Note: the PDK is modified. The flow below ran on ASAP7 with modified .lib files, in which the cells' delays, pin capacitances and power were randomly rescaled. The results are therefore not those of the original ASAP7. The other PDK files (.lef, .gds, wire RC) are unchanged.

**src/rtl/mdll_divider_counter.sv**
```systemverilog
// MDLL feedback divider: M-frame position counter, N divider, and injection-alignment lock detector.
// All outputs come straight from flops; reset is synchronous active-low.
module mdll_divider_counter #(
  parameter int unsigned NW       = 4,
  parameter int unsigned LOCK_CNT = 4
) (
  input  logic          clk,
  input  logic          rst_n,
  input  logic          en,
  input  logic [1:0]    M,
  input  logic [NW-1:0] N,
  input  logic [1:0]    Sel,
  output logic [1:0]    M_counter,
  output logic          DIV_M,
  output logic          DIV_N,
  output logic          lock
);

  localparam logic [2:0] LOCK_MAX = 3'(LOCK_CNT);

  logic [1:0]    m_eff;
  logic [NW-1:0] n_eff;
  logic [NW-1:0] n_half;
  logic [NW-1:0] n_cnt;
  logic [NW-1:0] n_cnt_d;
  logic [1:0]    m_cnt_d;
  logic [2:0]    lock_cnt;
  logic [2:0]    lock_cnt_d;
  logic          inj;

  // Next-state computation; the injection cycle counts as frame position 1.
  always_comb begin
    m_eff      = (M == 2'd0) ? 2'd1 : M;
    n_eff      = (N == '0) ? NW'(1) : N;
    n_half     = n_eff >> 1;
    inj        = (Sel == 2'b00);
    m_cnt_d    = M_counter;
    n_cnt_d    = n_cnt;
    lock_cnt_d = lock_cnt;

    if (inj) begin
      m_cnt_d = (m_eff == 2'd1) ? 2'd1 : 2'd2;
    end else if (M_counter >= m_eff) begin
      m_cnt_d = 2'd1;
    end else begin
      m_cnt_d = M_counter + 2'd1;
    end

    if (n_cnt >= n_eff - NW'(1)) begin
      n_cnt_d = '0;
    end else begin
      n_cnt_d = n_cnt + NW'(1);
    end

    if (inj) begin
      if (M_counter != 2'd1) begin
        lock_cnt_d = 3'd0;
      end else if (lock_cnt < LOCK_MAX) begin
        lock_cnt_d = lock_cnt + 3'd1;
      end
    end
  end

  // State and output registers; en low freezes everything.
  always_ff @(posedge clk) begin
    if (!rst_n) begin
      M_counter <= 2'd1;
      DIV_M     <= 1'b1;
      n_cnt     <= '0;
      DIV_N     <= (n_eff == NW'(1));
      lock_cnt  <= 3'd0;
      lock      <= 1'b0;
    end else if (en) begin
      M_counter <= m_cnt_d;
      DIV_M     <= (m_cnt_d == 2'd1);
      n_cnt     <= n_cnt_d;
      DIV_N     <= (n_cnt_d >= n_half);
      lock_cnt  <= lock_cnt_d;
      lock      <= (lock_cnt_d == LOCK_MAX);
    end
  end

endmodule

```
**config.mk**
```make
export PLATFORM = asap7
export DESIGN_NAME = mdll_divider_counter
export DESIGN_NICKNAME = d
export VERILOG_FILES = /design/src/rtl/mdll_divider_counter.sv
export SDC_FILE = /design/constraint.sdc
export NUM_CORES = 1
export LEC_CHECK = 0
export ABC_AREA = 0
export BUFFER_PORTS_ARGS = -buffer_cell BUFx2_ASAP7_75t_R
export CORE_MARGIN = 1.2
export CORE_UTILIZATION = 35
export CORNER = TC
export DETAILED_ROUTE_END_ITERATION = 10
export PLACE_DENSITY = 0.66
export SYNTH_ARGS = -nofsm -noshare
export SYNTH_HDL_FRONTEND = slang
export SYNTH_SLANG_ARGS = --single-unit
export TC_NLDM_LIB_FILES = /design/modified/asap7sc7p5t_AO_RVT_TT_nldm_211120.lib /design/modified/asap7sc7p5t_INVBUF_RVT_TT_nldm_220122.lib /design/modified/asap7sc7p5t_OA_RVT_TT_nldm_211120.lib /design/modified/asap7sc7p5t_SIMPLE_RVT_TT_nldm_211120.lib /design/modified/asap7sc7p5t_SEQ_RVT_TT_nldm_220123.lib
```
**constraint.sdc**
```tcl
# times in ps, capacitances in fF
create_clock -name clk -period 520 [get_ports clk]
set_clock_uncertainty 5 [all_clocks]
set_input_delay 104 -clock clk [delete_from_list [all_inputs] [get_ports clk]]
set_output_delay 104 -clock clk [all_outputs]
set_load 0.5 [all_outputs]
```
**asap7_excerpts/config.mk**
```make
# From asap7/config.mk (excerpt)
# The design's config.mk overrides what is set with ?=.
export DONT_USE_CELLS          = *x1p*_ASAP7* *xp*_ASAP7*
export DONT_USE_CELLS          += SDF* ICG*
export IO_PLACER_H             ?= M4
export IO_PLACER_V             ?= M5
export MIN_ROUTING_LAYER       ?= M2
export MIN_CLK_ROUTING_LAYER   ?= M4
export MAX_ROUTING_LAYER       ?= M7
```
**asap7_excerpts/tech.lef**
```lef
# From asap7/lef/asap7_tech_1x_201209.lef (excerpt)
LAYER M1
  TYPE ROUTING ;
  DIRECTION VERTICAL ;
  PITCH 0.036 ;
  WIDTH 0.018 ;
END M1
LAYER M2
  TYPE ROUTING ;
  DIRECTION HORIZONTAL ;
  WIDTH 0.018 ;
  PITCH 0.045 0.036 ;
END M2
LAYER M3
  TYPE ROUTING ;
  DIRECTION VERTICAL ;
  PITCH 0.036 ;
  WIDTH 0.018 ;
END M3
LAYER M4
  TYPE ROUTING ;
  DIRECTION HORIZONTAL ;
  PITCH 0.048 ;
  WIDTH 0.024 ;
END M4
LAYER M5
  TYPE ROUTING ;
  DIRECTION VERTICAL ;
  PITCH 0.048 ;
  WIDTH 0.024 ;
END M5
LAYER M6
  TYPE ROUTING ;
  DIRECTION HORIZONTAL ;
  PITCH 0.064 ;
  WIDTH 0.032 ;
END M6
LAYER M7
  TYPE ROUTING ;
  DIRECTION VERTICAL ;
  PITCH 0.064 ;
  WIDTH 0.032 ;
  TYPE ROUTING ;
  DIRECTION VERTICAL ;
END M7
# From asap7/lef/asap7sc7p5t_28_R_1x_220121a.lef (excerpt)
SITE asap7sc7p5t
  CLASS CORE ;
  SIZE 0.054 BY 0.270 ;
END asap7sc7p5t
```
**asap7_excerpts/setRC.tcl**
```tcl
# From asap7/setRC.tcl (excerpt)
# kohm/um and fF/um, for estimates until the routed wires are extracted.
set_layer_rc -layer M2 -resistance 4.62311E-02 -capacitance 1.84542E-01
set_layer_rc -layer M3 -resistance 3.63251E-02 -capacitance 1.53955E-01
set_layer_rc -layer M4 -resistance 2.03083E-02 -capacitance 1.89434E-01
set_layer_rc -layer M5 -resistance 1.93005E-02 -capacitance 1.71593E-01
set_layer_rc -layer M6 -resistance 1.18619E-02 -capacitance 1.76146E-01
set_layer_rc -layer M7 -resistance 1.25311E-02 -capacitance 1.47030E-01
set_wire_rc -signal -resistance 3.23151E-02 -capacitance 1.73323E-01
set_wire_rc -clock -resistance 5.13971E-02 -capacitance 1.44549E-01
```
**asap7_excerpts/modified/cells.lib**
```liberty
/* Modified .lib (not the original ASAP7 values) */
/* An excerpt, not the whole library; the values are the modified ones that the flow read. It holds,
   for a selection of cell families, the type with the most total area after synthesis (run 1). It
   also covers part of the worst setup path after synthesis (run 1). Some of that path's arcs have
   their delay table, with only the index points near the path's slews and loads. Of an arc's
   conditions, only those that set its delay on the path are kept. Further tables are examples, with
   their first few index points only. Units and nominal conditions, the same in each file, are given
   once. Other cells, attributes and tables are omitted. */
/* /design/modified/asap7sc7p5t_AO_RVT_TT_nldm_211120.lib (modified) */
library (asap7sc7p5t_AO_RVT_TT_nldm_211120) {
  delay_model : table_lookup;
  capacitive_load_unit (1,ff);
  leakage_power_unit : "1pW";
  time_unit : "1ps";
  voltage_unit : "1V";
  input_threshold_pct_fall : 50;
  input_threshold_pct_rise : 50;
  nom_voltage : 0.7;
  output_threshold_pct_fall : 50;
  output_threshold_pct_rise : 50;
  slew_lower_threshold_pct_fall : 10;
  slew_lower_threshold_pct_rise : 10;
  slew_upper_threshold_pct_fall : 90;
  slew_upper_threshold_pct_rise : 90;
  lu_table_template (delay_template_7x7_x1) {
    variable_1 : input_net_transition;
    variable_2 : total_output_net_capacitance;
  }
  power_lut_template (power_template_7x7_x1) {
    variable_1 : input_transition_time;
    variable_2 : total_output_net_capacitance;
  }
  cell (AO21x1_ASAP7_75t_R) {
    area : 0.08748;
    leakage_power () {
      value : 189.279;
    }
    pin (Y) {
      direction : output;
      function : "(A1 * A2) + (B)";
      internal_power () {
        related_pin : "B";
        when : "(!A1 * !A2)";
        rise_power (power_template_7x7_x1) {
          index_1 ("5, 10");
          index_2 ("0.72, 1.44");
          values ( \
            "0.114211, 0.118792", \
            "0.109511, 0.113833" \
          );
        }
      }
    }
    pin (A1) {
      direction : input;
      capacitance : 0.411459;
    }
    pin (A2) {
      direction : input;
      capacitance : 0.421815;
    }
    pin (B) {
      direction : input;
      capacitance : 0.422345;
    }
  }
  cell (AO22x1_ASAP7_75t_R) {
    area : 0.13122;
    pin (Y) {
      direction : output;
      function : "(A1 * A2) + (B1 * B2)";
      timing () {
        related_pin : "B2";
        timing_sense : positive_unate;
        timing_type : combinational;
        when : "(!A1 * A2 * B1)";
        cell_fall (delay_template_7x7_x1) {
          index_1 ("5, 10, 20");
          index_2 ("0.72, 1.44, 2.88");
          values ( \
            "47.1006, 53.5554, 64.4095", \
            "49.6423, 56.083, 67.2249", \
            "55.8533, 62.2978, 73.204" \
          );
        }
      }
    }
    pin (A1) {
      direction : input;
      capacitance : 0.276232;
    }
    pin (A2) {
      direction : input;
      capacitance : 0.302346;
    }
    pin (B1) {
      direction : input;
      capacitance : 0.29373;
    }
    pin (B2) {
      direction : input;
      capacitance : 0.313347;
    }
  }
}
/* /design/modified/asap7sc7p5t_INVBUF_RVT_TT_nldm_220122.lib (modified) */
library (asap7sc7p5t_INVBUF_RVT_TT_nldm_211120) {
  lu_table_template (delay_template_7x7_x1) {
    variable_1 : input_net_transition;
    variable_2 : total_output_net_capacitance;
  }
  cell (BUFx2_ASAP7_75t_R) {
    area : 0.0729;
    leakage_power () {
      value : 144.612;
    }
    pin (Y) {
      direction : output;
      function : "A";
    }
    pin (A) {
      direction : input;
      capacitance : 0.544965;
    }
  }
  cell (BUFx3_ASAP7_75t_R) {
    area : 0.08748;
    pin (Y) {
      direction : output;
      function : "A";
      timing () {
        related_pin : "A";
        timing_sense : positive_unate;
        timing_type : combinational;
        cell_fall (delay_template_7x7_x1) {
          index_1 ("20, 40");
          index_2 ("1.44, 2.88");
          values ( \
            "33.6944, 37.0817", \
            "43.1898, 46.7531" \
          );
        }
      }
    }
    pin (A) {
      direction : input;
      capacitance : 0.642182;
    }
  }
  cell (INVx1_ASAP7_75t_R) {
    area : 0.04374;
    leakage_power () {
      value : 59.8558;
    }
    pin (Y) {
      direction : output;
      function : "!A";
      timing () {
        related_pin : "A";
        timing_sense : negative_unate;
        timing_type : combinational;
        cell_rise (delay_template_7x7_x1) {
          index_1 ("5, 10, 20");
          index_2 ("0.72, 1.44, 2.88");
          values ( \
            "10.5679, 15.0571, 23.8305", \
            "13.31, 17.7723, 26.4887", \
            "17.7376, 23.361, 32.3818" \
          );
        }
      }
    }
    pin (A) {
      direction : input;
      capacitance : 0.483544;
    }
  }
}
/* /design/modified/asap7sc7p5t_OA_RVT_TT_nldm_211120.lib (modified) */
library (asap7sc7p5t_OA_RVT_TT_nldm_211120) {
  lu_table_template (delay_template_7x7_x1) {
    variable_1 : input_net_transition;
    variable_2 : total_output_net_capacitance;
  }
  power_lut_template (power_template_7x7_x1) {
    variable_1 : input_transition_time;
    variable_2 : total_output_net_capacitance;
  }
  cell (OA21x2_ASAP7_75t_R) {
    area : 0.10206;
    leakage_power () {
      value : 312.967;
    }
    pin (Y) {
      direction : output;
      function : "(A1 * B) + (A2 * B)";
      timing () {
        related_pin : "A1";
        timing_sense : positive_unate;
        timing_type : combinational;
        cell_rise (delay_template_7x7_x1) {
          index_1 ("5, 10");
          index_2 ("1.44, 2.88");
          values ( \
            "26.9247, 31.6323", \
            "28.866, 33.5704" \
          );
        }
      }
      internal_power () {
        related_pin : "B";
        when : "(!A1 * A2)";
        rise_power (power_template_7x7_x1) {
          index_1 ("5, 10");
          index_2 ("1.44, 2.88, 5.76");
          values ( \
            "0.269462, 0.282484, 0.295695", \
            "0.263718, 0.276347, 0.289896" \
          );
        }
      }
    }
    pin (A1) {
      direction : input;
      capacitance : 0.449294;
    }
    pin (A2) {
      direction : input;
      capacitance : 0.473762;
    }
    pin (B) {
      direction : input;
      capacitance : 0.46385;
    }
  }
}
/* /design/modified/asap7sc7p5t_SIMPLE_RVT_TT_nldm_211120.lib (modified) */
library (asap7sc7p5t_SIMPLE_RVT_TT_nldm_211120) {
  lu_table_template (delay_template_7x7_x1) {
    variable_1 : input_net_transition;
    variable_2 : total_output_net_capacitance;
  }
  cell (AND3x1_ASAP7_75t_R) {
    area : 0.08748;
    leakage_power () {
      value : 115.874;
    }
    pin (Y) {
      direction : output;
      function : "(A * B * C)";
      timing () {
        related_pin : "A";
        timing_sense : positive_unate;
        timing_type : combinational;
        cell_rise (delay_template_7x7_x1) {
          index_1 ("5, 10, 20");
          index_2 ("0.72, 1.44, 2.88");
          values ( \
            "34.388, 40.3264, 50.4821", \
            "36.4224, 42.4351, 52.4741", \
            "40.9222, 46.762, 56.8999" \
          );
        }
      }
    }
    pin (A) {
      direction : input;
      capacitance : 0.495394;
    }
    pin (B) {
      direction : input;
      capacitance : 0.464533;
    }
    pin (C) {
      direction : input;
      capacitance : 0.463924;
    }
  }
  cell (MAJx2_ASAP7_75t_R) {
    area : 0.13122;
    leakage_power () {
      value : 206.473;
    }
    pin (Y) {
      direction : output;
      function : "(A * B) + (A * C) + (B * C)";
      timing () {
        related_pin : "C";
        timing_sense : positive_unate;
        timing_type : combinational;
        when : "(!A * B)";
        cell_fall (delay_template_7x7_x1) {
          index_1 ("20, 40");
          index_2 ("1.44, 2.88");
          values ( \
            "63.5283, 70.677", \
            "74.0118, 81.1379" \
          );
        }
      }
    }
    pin (A) {
      direction : input;
      capacitance : 0.430285;
    }
    pin (B) {
      direction : input;
      capacitance : 0.811951;
    }
    pin (C) {
      direction : input;
      capacitance : 0.690487;
    }
  }
  cell (NAND2x1_ASAP7_75t_R) {
    area : 0.08748;
    leakage_power () {
      value : 107.658;
    }
    pin (Y) {
      direction : output;
      function : "(!A) + (!B)";
      timing () {
        related_pin : "A";
        timing_sense : negative_unate;
        timing_type : combinational;
        cell_rise (delay_template_7x7_x1) {
          index_1 ("5, 10");
          index_2 ("0.72, 1.44");
          values ( \
            "11.5186, 14.8088", \
            "13.4227, 16.8209" \
          );
        }
      }
    }
    pin (A) {
      direction : input;
      capacitance : 0.980281;
    }
    pin (B) {
      direction : input;
      capacitance : 0.980428;
    }
  }
  cell (NOR2x1_ASAP7_75t_R) {
    area : 0.08748;
    leakage_power () {
      value : 104.22;
    }
    pin (Y) {
      direction : output;
      function : "(!A * !B)";
      timing () {
        related_pin : "A";
        timing_sense : negative_unate;
        timing_type : combinational;
        cell_rise (delay_template_7x7_x1) {
          index_1 ("5, 10, 20");
          index_2 ("0.72, 1.44, 2.88");
          values ( \
            "11.3953, 14.84, 21.6263", \
            "13.2414, 16.7134, 23.5349", \
            "16.1725, 20.0359, 26.894" \
          );
        }
      }
    }
    pin (A) {
      direction : input;
      capacitance : 0.951292;
    }
    pin (B) {
      direction : input;
      capacitance : 0.966321;
    }
  }
  cell (OR2x2_ASAP7_75t_R) {
    area : 0.08748;
    leakage_power () {
      value : 213.264;
    }
    pin (Y) {
      direction : output;
      function : "(A) + (B)";
      timing () {
        related_pin : "A";
        timing_sense : positive_unate;
        timing_type : combinational;
        cell_fall (delay_template_7x7_x1) {
          index_1 ("5, 10, 20");
          index_2 ("1.44, 2.88");
          values ( \
            "35.1706, 40.3555", \
            "37.2464, 42.4159", \
            "41.1768, 46.3494" \
          );
        }
      }
    }
    pin (A) {
      direction : input;
      capacitance : 0.486448;
    }
    pin (B) {
      direction : input;
      capacitance : 0.499933;
    }
  }
}
/* /design/modified/asap7sc7p5t_SEQ_RVT_TT_nldm_220123.lib (modified) */
library (asap7sc7p5t_SEQ_RVT_TT_nldm_220123) {
  lu_table_template (delay_template_7x7) {
    variable_1 : input_net_transition;
    variable_2 : total_output_net_capacitance;
  }
  power_lut_template (passive_power_template_7x1) {
    variable_1 : input_transition_time;
  }
  cell (DFFHQNx1_ASAP7_75t_R) {
    area : 0.2916;
    leakage_power () {
      value : 344.606;
    }
    pin (QN) {
      direction : output;
      function : "IQN";
      timing () {
        related_pin : "CLK";
        timing_sense : non_unate;
        timing_type : rising_edge;
        cell_rise (delay_template_7x7) {
          index_1 ("5, 10");
          index_2 ("0.72, 1.44");
          values ( \
            "65.171, 71.9443", \
            "67.5697, 74.3507" \
          );
        }
      }
    }
    pin (CLK) {
      direction : input;
      capacitance : 0.337063;
      internal_power () {
        when : "(!D * !QN)";
        fall_power (passive_power_template_7x1) {
          index_1 ("5, 10");
          values ( \
            "0.688604, 0.684486" \
          );
        }
      }
    }
    pin (D) {
      direction : input;
      capacitance : 0.396764;
    }
    ff (IQN,IQNN) {
      clocked_on : "CLK";
      next_state : "!D";
    }
  }
}
```
(results with the modified .lib)
Cells and area after synthesis (run 1), for the excerpt's cell types
- cells by type (library cell ; number ; total area (µm²)):
    DFFHQNx1 ; 12 ; 3.499
    AO21x1 ; 13 ; 1.137
    OA21x2 ; 9 ; 0.919
    NAND2x1 ; 10 ; 0.875
    AND3x1 ; 9 ; 0.787
    INVx1 ; 16 ; 0.700
    NOR2x1 ; 5 ; 0.437
    OR2x2 ; 5 ; 0.437
    MAJx2 ; 3 ; 0.394
    BUFx2 ; 4 ; 0.292
    AO22x1 ; 1 ; 0.131
    BUFx3 ; 1 ; 0.087
    types not in the excerpt (11) ; 25 ; 2.945
    total ; 113 ; 12.641

Worst setup path after synthesis (run 1), arc by arc
No wires, ideal clock.
- path kind: input port to flip-flop
- input arrival: 104.0 ps
- arc by arc (library cell ; arc ; edges ; slew at the input (ps) ; fanout ; load (fF) ; cell delay (ps) ; output arrival (ps)):
    OR2x2 ; A->Y ; fall->fall ; 0.0 ; 3 ; 1.27 ; 32.5 ; 136.5
    AO22x1 ; B2->Y ; fall->fall ; 16.1 ; 1 ; 0.40 ; 50.5 ; 187.0
    AO22x2 ; B1->Y ; fall->fall ; 19.8 ; 3 ; 1.51 ; 60.1 ; 247.1
    MAJx2 ; C->Y ; fall->fall ; 25.7 ; 3 ; 1.56 ; 67.1 ; 314.2
    MAJx2 ; C->Y ; fall->fall ; 28.6 ; 5 ; 1.94 ; 70.5 ; 384.7
    AO32x1 ; A2->Y ; fall->fall ; 28.2 ; 1 ; 0.38 ; 63.4 ; 448.1
    AO221x1 ; B1->Y ; fall->fall ; 19.1 ; 1 ; 0.64 ; 59.2 ; 507.2
    BUFx3 ; A->Y ; fall->fall ; 22.9 ; 1 ; 0.39 ; 32.6 ; 539.8
- arrival: 539.8 ps
- data required time: 506.7 ps
- setup slack: -33.1 ps

(results with the modified .lib)
==> results by stage, run 1 <==
Run status:
- The run finished with clean final reports.

Timing:
- The period utilization is 94.2%.
- The final critical path time including I/O delays and setup is ~490 ps.
- The worst hold-check slack is 64.0 ps.
- The tightest slew margin relative to the limit is around two thirds.
- Setup repair after global routing left no endpoint under its margin.
- The max-slew violation count is 0.
- The slew at the pin closest to its max-slew limit is 103 ps.
- The total setup violations reported at the end of the flow is 0.
- The number of hold violations in the final report is 0.
- Adding up every negative setup slack in the final design gives 0 ps.
- The fmax is about 2000 MHz.

Global routing:
- The remaining global-route overflow is 0.
- The global routing stage identified its most utilized layer as M2.
- The M4 demand-to-capacity share in global routing is 2.15%.
- Entering global routing, the biggest net connects 14 pins.
- The number of global-route vias before repair is approximately 1000.
- The first-pass GRT wire length is 388 microns.
- The global routing usage on M2 is under 10%.
- The M3 routing resource usage after global routing is under 10%.
- Global routing used 4.22% of the available tracks across all layers.

Logic synthesis:
- The average instance in the mapped netlist occupies roughly 0.11 sq um.
- The most common cell in the synthesized netlist is INVx1.
- The number of standard cells after synthesis is 113.
- Counting flops and latches in the post-synthesis netlist gives 12.
- The number of nets handed over by synthesis was 124.
- After synthesis the cells add up to around 13 sq um.
- The largest area contributor in the netlist is DFFHQNx1.
- The predominant post-synthesis flop cell is DFFHQNx1.
- The share of the synthesized area in the top cell type is between 20 and 30%.
- Counting flops with an async set or reset pin after synthesis yields a share of 0%.
- After synthesis, the netlist uses 23 different library cells.
- The fraction of the yosys area taken by sequential cells is between 20% and 30%.
- By count the netlist is led by INVx1, AO21x1, DFFHQNx1.
- Yosys attributes the largest share of cell area to DFFHQNx1, AO21x1, OA21x2.
- The number of warnings reported in the yosys synthesis log is 1.

Clock network:
- The post-CTS setup buffer count is 0.
- After clock tree synthesis, the clock-pin slew on the worst setup and hold paths is about 29 ps.
- For the worst-skew pair, the clock arrives at the later sink with an insertion delay of around 63 ps.
- The H-tree depth is 1.
- The number of gates resized after cts is 0.
- CTS saw 12 sinks.
- Counting the buffers created by CTS gives 3.
- The number of hold buffers added after CTS was 0.
- The clock tree root buffer cell is BUFx2.
- The TritonCTS clock tree is done.
- In this run the deepest clock path goes through 2 buffers.

Cells and area:
- The number of inserted diodes is 0.
- Once layout is complete, the cells apart from fillers number 176.
- The layout overhead on the synthesized area is 22.6%.
- The core utilization of the finished layout is approximately 46%.
- The register area is between 3 and 4 sq um.
- After the last flow step, the layout net total stands at roughly 150.
- The number of filler cells placed in the layout is ~200.
- Summing all multi-input logic gate instances after layout gives 7.95 sq um.
- The fraction of layout cells with a size suffix above 1 is around two fifths.

Critical path:
- Data arrives at the worst endpoint at 543 ps.
- The worst-path maximum fanout is 4.
- The cell type of the slowest stage on the worst timing path is MAJx2.
- The largest stage delay on the critical path is between 60 and 70 ps.
- The cell count of the worst reg-to-reg path is 6.
- The worst setup path is captured at a flop.
- The kind of launch point of the worst setup path is an input pin.
- Walking the worst path, the cells encountered are BUFx2 -> OR2x2 -> AO22x1 -> AO22x2 -> MAJx2 -> MAJx2 -> AO32x1 -> AO221x1.
- The cell type with the highest occurrence count on the critical path is MAJx2.
- By startpoint and endpoint, the worst setup path is classified as in -> reg.
- The worst endpoint required time is ~570 ps.

Floorplan:
- The count of boundary I/O pins is 16.
- The core region is around 34 sq um.
- The horizontal die dimension is about 8.4 microns.
- The die extent in y is ~8.4 microns.
- The area of the die is ~70 sq um.
- The initial utilization of the core area, before any placement, comes to roughly 38%.
- The count of standard-cell rows is 21.

Routing:
- The number of routed nets with antenna violations is 0.
- The average vias per placed instance is approximately 5.8.
- The routed wire length per instance is approximately 1.3 microns.
- The total via count after detailed routing is just over 1000.
- The final wirelength is approximately 230 microns.
- The detailed router finished its first iteration with 15 violations.
- The first-pass iteration count of the detailed router is 2.
- After detailed routing, the number of remaining DRC violations is 0.

Pwr:
- The sequential group share of total power is 45.5%.
- The switching power summed over all nets is ~0.000018 W.
- The worst-case IR drop observed on VDD is 1.00 mV.
- The switching portion of total power is between 20% and 30%.
- For this design the static power due to leakage is ~18 nW.
- Of the total power, the clock network draws 26.2%.
- Internal power comes to roughly 0.000067 W.
- The power consumption is roughly 0.000086 W.
- Combinational logic is responsible for between 20 and 30% of the overall power.
- The power density relative to cell area is about 5500 nW/um^2.

Flow run:
- The max-cap check violation count is 0.

Placement:
- The congestion estimate from routability-driven global placement came to approximately 0.48.
- The count of buffers inserted at the top-level ports is 15.
- The number of placed instances, taps included is ~170.
- The estimated wirelength of the detail-placed design is approximately 190 microns.

Min path:
- Along the worst hold path, the cell count comes to 1.
- The path class of the tightest hold or removal check is reg -> reg.
[per-layer routing]
metal  up-vias  wire (microns)  part of all wire, %
M1         431               -                    -
M2         532              90                   40
M3          47             107                   47
M4          14              19                  8.4
M5           0              10                  4.4
M6           0               0                    0
M7           -               0                    0
[state kept, by name, summed over array words and instances (netlist names)]
| signal | flops |
|---|---|
| DIV_M | 1 |
| DIV_N | 1 |
| M_counter | 2 |
| lock | 1 |
| lock_cnt | 3 |
| n_cnt | 4 |
[kinds of logic after synthesis]
| group | Yosys count | synth area share, % |
|---|---|---|
| buffers and inverters | 22 | 9.46 |
| DFF | 12 | 27.7 |
| adders and majority gates | 3 | 3.11 |
| and+or+nand+nor | 36 | 25.1 |
| AOI/OAI and AO/OA | 40 | 34.6 |
[critical path: cells and delay by family]
kind	cells	cell delay [ps]
AOI/OAI and AO/OA	4	237
and+or+nand+nor	1	39
adders and majority gates	2	137
buffers and inverters	1	25
[area by class of cell]
| class | count | share of cell area [%] |
|---|---|---|
| inverter | 16 | 4.52 |
| clock buffer | 4 | 2.16 |
| tap | 42 | 7.90 |
| multi-input combinational | 79 | 51.3 |
| timing repair buffer | 23 | 11.6 |
| sequential | 12 | 22.6 |
[power by group through the flow]
stage	Clock [W]	Combinational, W	Sequential (W)
3_3_place_gp	0	0.0000240	0.0000404
5_1_grt	0.0000240	0.0000256	0.0000392
3_5_place_dp	0	0.0000243	0.0000404
4_1_cts	0.0000227	0.0000243	0.0000390
2_1_floorplan	0	0.0000178	0.0000403
6_report	0.0000225	0.0000243	0.0000390
[per-stage QoR]
stage	worst slack, ps	area (sq um)
finish	29.9	15.5
global route	24.2	15.5
CTS	30.1	15.5
detailed placement	-39.7	15.2
global placement	-33.5	15.2
floorplan	-29.2	12.7
[cell usage in the layout (no fill, tap or decap)]
cell type / n
AND2x2: 1
AND3x1: 9
AND5x1: 1
AO21x1: 13
AO221x1: 2
AO22x1: 1
AO22x2: 1
AO31x2: 1
AO32x1: 1
AOI21x1: 3
BUFx2: 18
BUFx3: 8
BUFx5: 1
DFFHQNx1: 12
INVx1: 16
MAJx2: 3
NAND2x1: 10
NOR2x1: 5
OA211x2: 4
OA21x2: 9
OAI21x1: 5
OR2x2: 5
OR3x1: 5
[final timing paths]
path / from / endpoint / slack, ps
setup / recovery: N[3] / DIV_N$_DFFE_PP_ / 30
hold reg to reg: lock$_SDFFE_PN0P_ / lock$_SDFFE_PN0P_ / 64
hold / removal: lock$_SDFFE_PN0P_ / lock$_SDFFE_PN0P_ / 64
setup reg to reg: n_cnt[1]$_SDFFE_PN0P_ / DIV_N$_DFFE_PP_ / 45
No activity file was read; power rests on OpenSTA's default activity.
==> inputs of run 2 (changes only) <==
--- a/config.mk
+++ b/config.mk
@@ -8,10 +8,11 @@
 export ABC_AREA = 0
 export BUFFER_PORTS_ARGS = -buffer_cell BUFx2_ASAP7_75t_R
 export CORE_MARGIN = 1.2
-export CORE_UTILIZATION = 35
+export CORE_UTILIZATION = 50
 export CORNER = TC
 export DETAILED_ROUTE_END_ITERATION = 10
-export PLACE_DENSITY = 0.66
+export GPL_TIMING_DRIVEN = 0
+export PLACE_DENSITY = 0.85
 export SYNTH_ARGS = -nofsm -noshare
 export SYNTH_HDL_FRONTEND = slang
 export SYNTH_SLANG_ARGS = --single-unit
(results with the modified .lib)
==> run 2 against run 1 <==
Fmax shrank 3.8%; clock power increased by 4%; routed wire length is 1.3% lower; count of clock-buffer cells in the layout did not move; first-iteration DRC count down 27%; critical path type unchanged; core utilization grew 17 points; total power up 0.15%; hold slack lost 1.7 ps; critical endpoint unchanged; sequential cell count is the same; sequential power about the same; die area is 22% lower; register-to-register slack got worse by 10 ps.
==> results by stage, run 2 (synthesis results as in run 1) <==
Floorplan:
- Once the floorplan was initialized, standard cells occupied about 52% of the core.
- The area of the die is between 50 and 60 sq um.
- The count of standard-cell rows is 18.
- The count of boundary I/O pins is 16.
- The floorplan step set the die width to approximately 7.4 microns.
- The die extent in y is ~7.4 microns.
- After floorplanning, the core was sized to cover 24.1 sq um.

Placement:
- In this run the tool buffered the top-level ports with 14 buffer cells.
- Summed over all nets, the half-perimeter wirelength after detailed placement is about 180 microns.
- The congestion estimate from routability-driven global placement came to between 0.5 and 0.6.
- The placed instances occupy a cell area of 14.7 sq um.
- OpenSTA, run right after detailed placement, puts the worst setup slack at -96.0 ps.

Routing:
- The routed length on M4 is approximately 20 microns.
- After detailed routing, the number of remaining DRC violations is 0.
- The amount of wire on M3 after detailed routing is between 100 and 150 microns.
- The routed layout has about 1000 vias.
- Once detail routing completed, the nets flagged for antenna violations numbered 0.
- The violation count after the first detailed-routing iteration is 11.
- The average vias per placed instance is about 5.9.
- The final wirelength is 224 microns.
- The first-pass iteration count of the detailed router is 2.
- After detailed routing, the average wire length per cell comes to roughly 1.3 microns.
- In the final routing, the length of wire on M2 measures 82 microns.

Cells and area:
- The number of inserted diodes is 0.
- The finished layout cell area is around 15 sq um.
- The library cells used most frequently in the layout, excluding fill and tap cells, are BUFx2, INVx1, AO21x1, DFFHQNx1, NAND2x1.
- In the final layout, the registers with the most flip-flops are n_cnt: 4 flops, lock_cnt: 3 flops, M_counter: 2 flops.
- Relative to the synthesized area, the layout overhead comes to 21.0%.
- At the end of the flow the core is filled with cells to a little under two thirds.
- The register name with the most flops is n_cnt.
- The fraction of layout cells with a size suffix above 1 is 37.6%.
- In the final design database the tool counted between 100 and 150 nets.
- The most common cell after layout, fill and taps aside is BUFx2.
- The number of filler cells placed in the layout is approximately 130.
- The register with the most flip-flops in the layout has 4 of them.

Timing:
- The total setup violations reported at the end of the flow is 0.
- The clock period could shrink to between 500 and 600 ps.
- The max-slew violation count is 0.
- The slew at the pin closest to its max-slew limit is around 100 ps.
- The tightest slew margin relative to the limit is between 60% and 70%.
- The period utilization is 98.0%.
- The number of hold violations in the final report is 0.
- The worst hold-check slack is 62.3 ps.
- Setup repair after global routing left no endpoint under its margin.
- The fmax is ~2000 MHz.
- After layout, the worst setup slack is around 11 ps.

Clock network:
- The tree is rooted in a BUFx2.
- The total number of clock tree sinks is 12.
- The H-tree depth is 1.
- At the later pin of the worst-skew pair, clock insertion delay measures approximately 64 ps.
- The TritonCTS clock tree is done.
- No sink is reached through more buffers than the 2 on the longest clock path.
- After clock tree synthesis, the clock-pin slew on the worst setup and hold paths is 32 ps.
- Clock tree synthesis inserted a total of 3 buffers.

Critical path:
- The critical path class is in -> reg.
- The sum of buffers and inverters on the critical path is 1.
- The type of destination of the critical path is a flop.
- The cell type of the slowest stage on the worst timing path is MAJx2.
- The cell type with the highest occurrence count on the critical path is MAJx2.
- The arrival time at the worst endpoint is between 500 and 600 ps.
- In this design, the stage delay of the slowest critical-path cell is approximately 72 ps.
- The cell family with the largest share of critical-path delay is compound AO/OA/AOI/OAI gates.
- Traced cell by cell, the critical path runs through BUFx4f -> OR2x2 -> AO22x1 -> AO22x2 -> MAJx2 -> MAJx2 -> AO32x1 -> AO221x1.
- The worst-path maximum fanout is 7.
- For the worst setup path, the data required time is between 500 and 600 ps.
- The worst setup path is launched from an input pin.

Pwr:
- In this run, flip-flops and latches consume 45.4% of the power.
- The clock network accounts for approximately 27% of the total power.
- The power density relative to cell area is between 5000 and 6000 nW/um^2.
- The switching portion of total power is ~22%.
- The design internal power is about 0.000067 W.
- Combinational logic is responsible for 27.5% of the overall power.
- The worst vdd rail ir drop is about 2.1 mV.
- The switching power summed over all nets is about 0.000019 W.
- The static leakage power is ~18 nW.

Global routing:
- The number of global-route vias before repair is between 1000 and 1500.
- The total overflow left after global routing is 0.
- The pin count of the biggest net entering global routing is 11.
- Global routing used around 5.3% of the available tracks.
- The first global-routing pass estimated 404 microns of wire.

Flow run:
- Across the run, the number of max-cap violations was 0.

Run status:
- The flow ran to the end, and the final reports show no timing, DRC or antenna violations.

Min path:
- The worst hold path belongs to the class in -> reg.
[run 2: per-layer routing]
metal | vias up | GRT usage, % | share of wire [%]
M7 | - | 0 | 0
M6 | 0 | 0 | 0
M5 | 0 | 2.67 | 5.4
M4 | 16 | 2.10 | 8.9
M3 | 49 | 10.7 | 49
M2 | 503 | 10.5 | 37
M1 | 429 | - | -
[run 2: per-stage QoR]
step	cells	TNS [ps]	total power [W]
floorplan	113	-38.0	0.0000581
global placement	163	-179	0.0000625
detailed placement	163	-187	0.0000631
CTS	169	0	0.0000861
global route	169	0	0.0000884
finish	169	0	0.0000859
[run 2: path summary, 6_finish.rpt]
check,depth (start not counted),slack [ps],endpoint,start
setup / recovery,8,11,DIV_N$_DFFE_PP_,N[3]
hold / removal,2,62,DIV_M$_SDFFE_PN1P_,en
setup reg to reg,6,34,DIV_N$_DFFE_PP_,n_cnt[1]$_SDFFE_PN0P_
hold reg to reg,1,63,lock$_SDFFE_PN0P_,lock$_SDFFE_PN0P_
[run 2: layout make-up]
| cell class | count | area (sq um) | share of cell area (%) |
|---|---|---|---|
| Timing Repair Buffer | 17 | 1.34 | 8.77 |
| Inverter | 16 | 0.700 | 4.58 |
| Multi-Input combinational cell | 79 | 7.95 | 52.0 |
| Tap cell | 36 | 1.05 | 6.86 |
| Clock buffer | 4 | 0.335 | 2.19 |
| Sequential cell | 12 | 3.50 | 22.9 |
| Buffer | 5 | 0.423 | 2.76 |
[run 2: power by group through the flow]
stage / clock network [W] / logic (W) / registers (W)
after global placement: 0 / 0.0000220 / 0.0000405
after detailed placement: 0 / 0.0000225 / 0.0000406
after global routing: 0.0000243 / 0.0000249 / 0.0000392
after floorplan: 0 / 0.0000178 / 0.0000403
final: 0.0000233 / 0.0000236 / 0.0000390
after CTS: 0.0000234 / 0.0000237 / 0.0000390
[run 2: worst reg2reg max path, stage by stage (launching register included)]
cell and delay (ps):
DFFHQNx1 80, AO22x1 61, AO22x2 61, MAJx2 72
MAJx2 71, AO32x1 72, AO221x1 61
[run 2: timing repair]
action	4_1_cts	5_1_grt
hold buffers	0	0
setup buffers	3	0
setup endpoints to repair	2	2
pin swaps	6	1
resized for setup	3	0
==> inputs of run 3 (changes only) <==
--- a/config.mk
+++ b/config.mk
@@ -6,7 +6,7 @@
 export NUM_CORES = 1
 export LEC_CHECK = 0
 export ABC_AREA = 0
-export BUFFER_PORTS_ARGS = -buffer_cell BUFx2_ASAP7_75t_R
+export BUFFER_PORTS_ARGS = -buffer_cell BUFx3_ASAP7_75t_R
 export CORE_MARGIN = 1.2
 export CORE_UTILIZATION = 50
 export CORNER = TC
(results with the modified .lib)
==> run 3 against run 2 <==
Die area stayed put; via count is 3.2% higher; first-iteration DRC count is 150% higher; total power is 1.3% higher; hold slack better by 0.80 ps; clock power hardly changed; largest power group unchanged.
==> results by stage, run 3 (synthesis results as in run 1) <==
Run status:
- The flow ran to the end, and the final reports show no timing, DRC or antenna violations.

Routing:
- In this run the remaining antenna-violating nets after routing total 0.
- In the detailed route, the total length drawn on M4 is 20 microns.
- In the final routing, the length of wire on M2 measures 89 microns.
- After detailed routing, the average wire length per cell comes to between 1 and 1.5 microns.
- The routed layout has between 1000 and 1500 vias.
- The violation count after the first detailed-routing iteration is 27.
- The amount of wire on M3 after detailed routing is between 100 and 150 microns.
- After detailed routing, the total wire length is approximately 230 microns.
- Before antenna repair, the detailed router went through 2 iterations.
- After detailed routing, the number of remaining DRC violations is 0.
- The average vias per placed instance is between 6 and 7.

Cells and area:
- The largest registers in the layout are n_cnt: 4 flops, lock_cnt: 3 flops, M_counter: 2 flops.
- The register name with the most flops is n_cnt.
- Cells with a size suffix above 1 make up a little under two fifths of the layout.
- The area growth from synthesis to layout is 22.6%.
- The top cell types in the final layout, fill and taps aside, are BUFx3, INVx1, AO21x1, DFFHQNx1, NAND2x1.
- The final layout contains about 150 nets.
- The count of non-filler cells in the finished layout is 169.
- The register with the most flip-flops in the layout has 4 of them.
- The number of antenna diodes in the final layout is 0.
- The most common cell after layout, fill and taps aside is BUFx3.
- The number of filler cells placed in the layout is 135.

Global routing:
- Entering global routing, the biggest net connects 11 pins.
- The number of global-route vias before repair came to 1004.
- The first-pass GRT wire length is 409 microns.
- For this run the aggregate overflow at the end of global routing stands at 0.
- The aggregate global-route resource usage is between 5 and 6%.

Critical path:
- The cell count of the worst reg-to-reg path is 7.
- STA classifies the critical path startpoint as an input pin.
- The critical path class is in -> reg.
- The beginning of the worst register-to-register path is n_cnt[1]$_SDFFE_PN0P_.
- The type of destination of the critical path is a flop.
- The worst-path maximum fanout is 5.
- At the worst endpoint, the required time is approximately 580 ps.
- At the worst endpoint, the arrival time is ~570 ps.
- The worst-case register-to-register setup slack is between 30 and 40 ps.
- The end of the worst register-to-register path is n_cnt[3]$_SDFFE_PN0P_.

Timing:
- The final critical path time including I/O delays and setup is about 510 ps.
- The fmax is roughly 2000 MHz.
- For the pin with the worst max-slew slack, the measured transition is between 90 and 100 ps.
- The max-slew violation count is 0.
- The total setup violations reported at the end of the flow is 0.
- Setup repair after global routing left no endpoint under its margin.
- The worst-case setup margin in the final layout is roughly 12 ps.
- Dividing the final minimum period by the clock period gives between 90% and 100%.
- Headroom to the max-slew limit came out at between 70% and 80%.
- The number of hold violations in the final report is 0.

Min path:
- The worst hold path terminates at DIV_M$_SDFFE_PN1P_.
- The worst hold path begins at en.
- The cell depth of the worst min-delay path is 2.
- The min-delay analysis places its worst path in the category in -> reg.

Placement:
- At the end of routability-driven placement, the weighted congestion stood at ~0.5.
- The post-placement setup slack is -92.7 ps.
- The number of placed instances, taps included, is 163.
- Input and output buffers added on the ports amount to 14.
- The estimated wirelength of the detail-placed design is about 180 microns.

Clock network:
- In this run the number of H-tree levels came out at 1.
- TritonCTS created 3 clock buffers.
- The clock net in this run drives a total of 12 sinks.
- After clock tree synthesis, the clock-pin slew on the worst setup and hold paths is between 20 and 30 ps.
- The TritonCTS clock tree is done.
- For this design, the CTS-stage hold fixing added 0 buffers.
- No sink is reached through more buffers than the 2 on the longest clock path.
- The clock insertion delay at the later pin of the skew report is 63 ps.
- The root buffer cell chosen for the clock tree is BUFx2.

Flow run:
- The max-cap check violation count is 0.

Floorplan:
- Measured along the x axis, the die boundary spans 7.43 microns.
- The die covers 55.2 sq um.
- The die extent in y is 7.43 microns.
- The floorplan core area is 24.1 sq um.
- For this design the top-level I/O count stands at 16.
- For this configuration, the core starts out at a cell density of a little over half.
- The count of standard-cell rows is 18.

Pwr:
- The static leakage power is between 15 and 20 nW.
- The power density relative to cell area is approximately 5600 nW/um^2.
- The worst vdd rail ir drop is about 2.3 mV.
run 3: worst max-delay path by stage:
| stage | from | to | slack (ps) | cells past startpoint |
|---|---|---|---|---|
| finish | N[2] | n_cnt[3]$_SDFFE_PN0P_ | 12 | 9 |
| global route | N[2] | n_cnt[3]$_SDFFE_PN0P_ | 4 | 9 |
| CTS | N[2] | DIV_N$_DFFE_PP_ | 0.5 | 8 |
| detailed placement | N[3] | DIV_N$_DFFE_PP_ | -93 | 9 |
| global placement | N[3] | DIV_N$_DFFE_PP_ | -87 | 9 |
| floorplan | N[2] | DIV_N$_DFFE_PP_ | -29 | 8 |
run 3: final cells by class:
type / count / area, sq um / share of cell area [%]
Inverter: 16 / 0.700 / 4.52
Multi-Input combinational cell: 79 / 7.95 / 51.3
Tap cell: 36 / 1.05 / 6.77
Sequential cell: 12 / 3.50 / 22.6
Buffer: 5 / 0.423 / 2.73
Clock buffer: 4 / 0.335 / 2.16
Timing Repair Buffer: 17 / 1.55 / 9.97
run 3: what timing repair did:
| action | CTS | global route |
|---|---|---|
| gates resized for setup | 2 | 0 |
| setup endpoints to repair | 2 | 2 |
| setup buffers | 3 | 0 |
| pin swaps | 6 | 2 |
run 3: critical path, cell delays in order:
cell,delay [ps]
BUFx3,26
OR2x2,41
AO22x1,55
AO22x2,61
MAJx2,69
MAJx2,73
AND5x1,45
AO221x1,60
BUFx3,33
run 3: per-layer routing:
| metal | vias up | track usage (%) | part of all wire (%) |
|---|---|---|---|
| M7 | - | 0 | 0 |
| M6 | 0 | 0 | 0 |
| M5 | 0 | 2.08 | 3.9 |
| M4 | 13 | 1.88 | 8.6 |
| M3 | 54 | 10.8 | 49 |
| M2 | 533 | 11.5 | 38 |
| M1 | 429 | - | - |
run 3: metrics by stage:
| step | utilization [%] | hold WS, ps | TNS [ps] | area (sq um) | power, W |
|---|---|---|---|---|---|
| after floorplan | - | 62.5 | -38.0 | 12.7 | 0.0000581 |
| after CTS | 64.2 | 62.6 | 0 | 15.5 | 0.0000871 |
| final | 64.2 | 63.1 | 0 | 15.5 | 0.0000870 |
| after detailed placement | 61.8 | 64.9 | -173 | 14.9 | 0.0000641 |
| after global placement | 61.8 | 64.4 | -153 | 14.9 | 0.0000636 |
| after global routing | 64.2 | 60.2 | 0 | 15.5 | 0.0000897 |
run 3: where the power goes:
| group | internal [W] | switching, W |
|---|---|---|
| logic | 0.0000161 | 0.00000864 |
| clock network | 0.0000151 | 0.00000817 |
| registers | 0.0000367 | 0.00000227 |
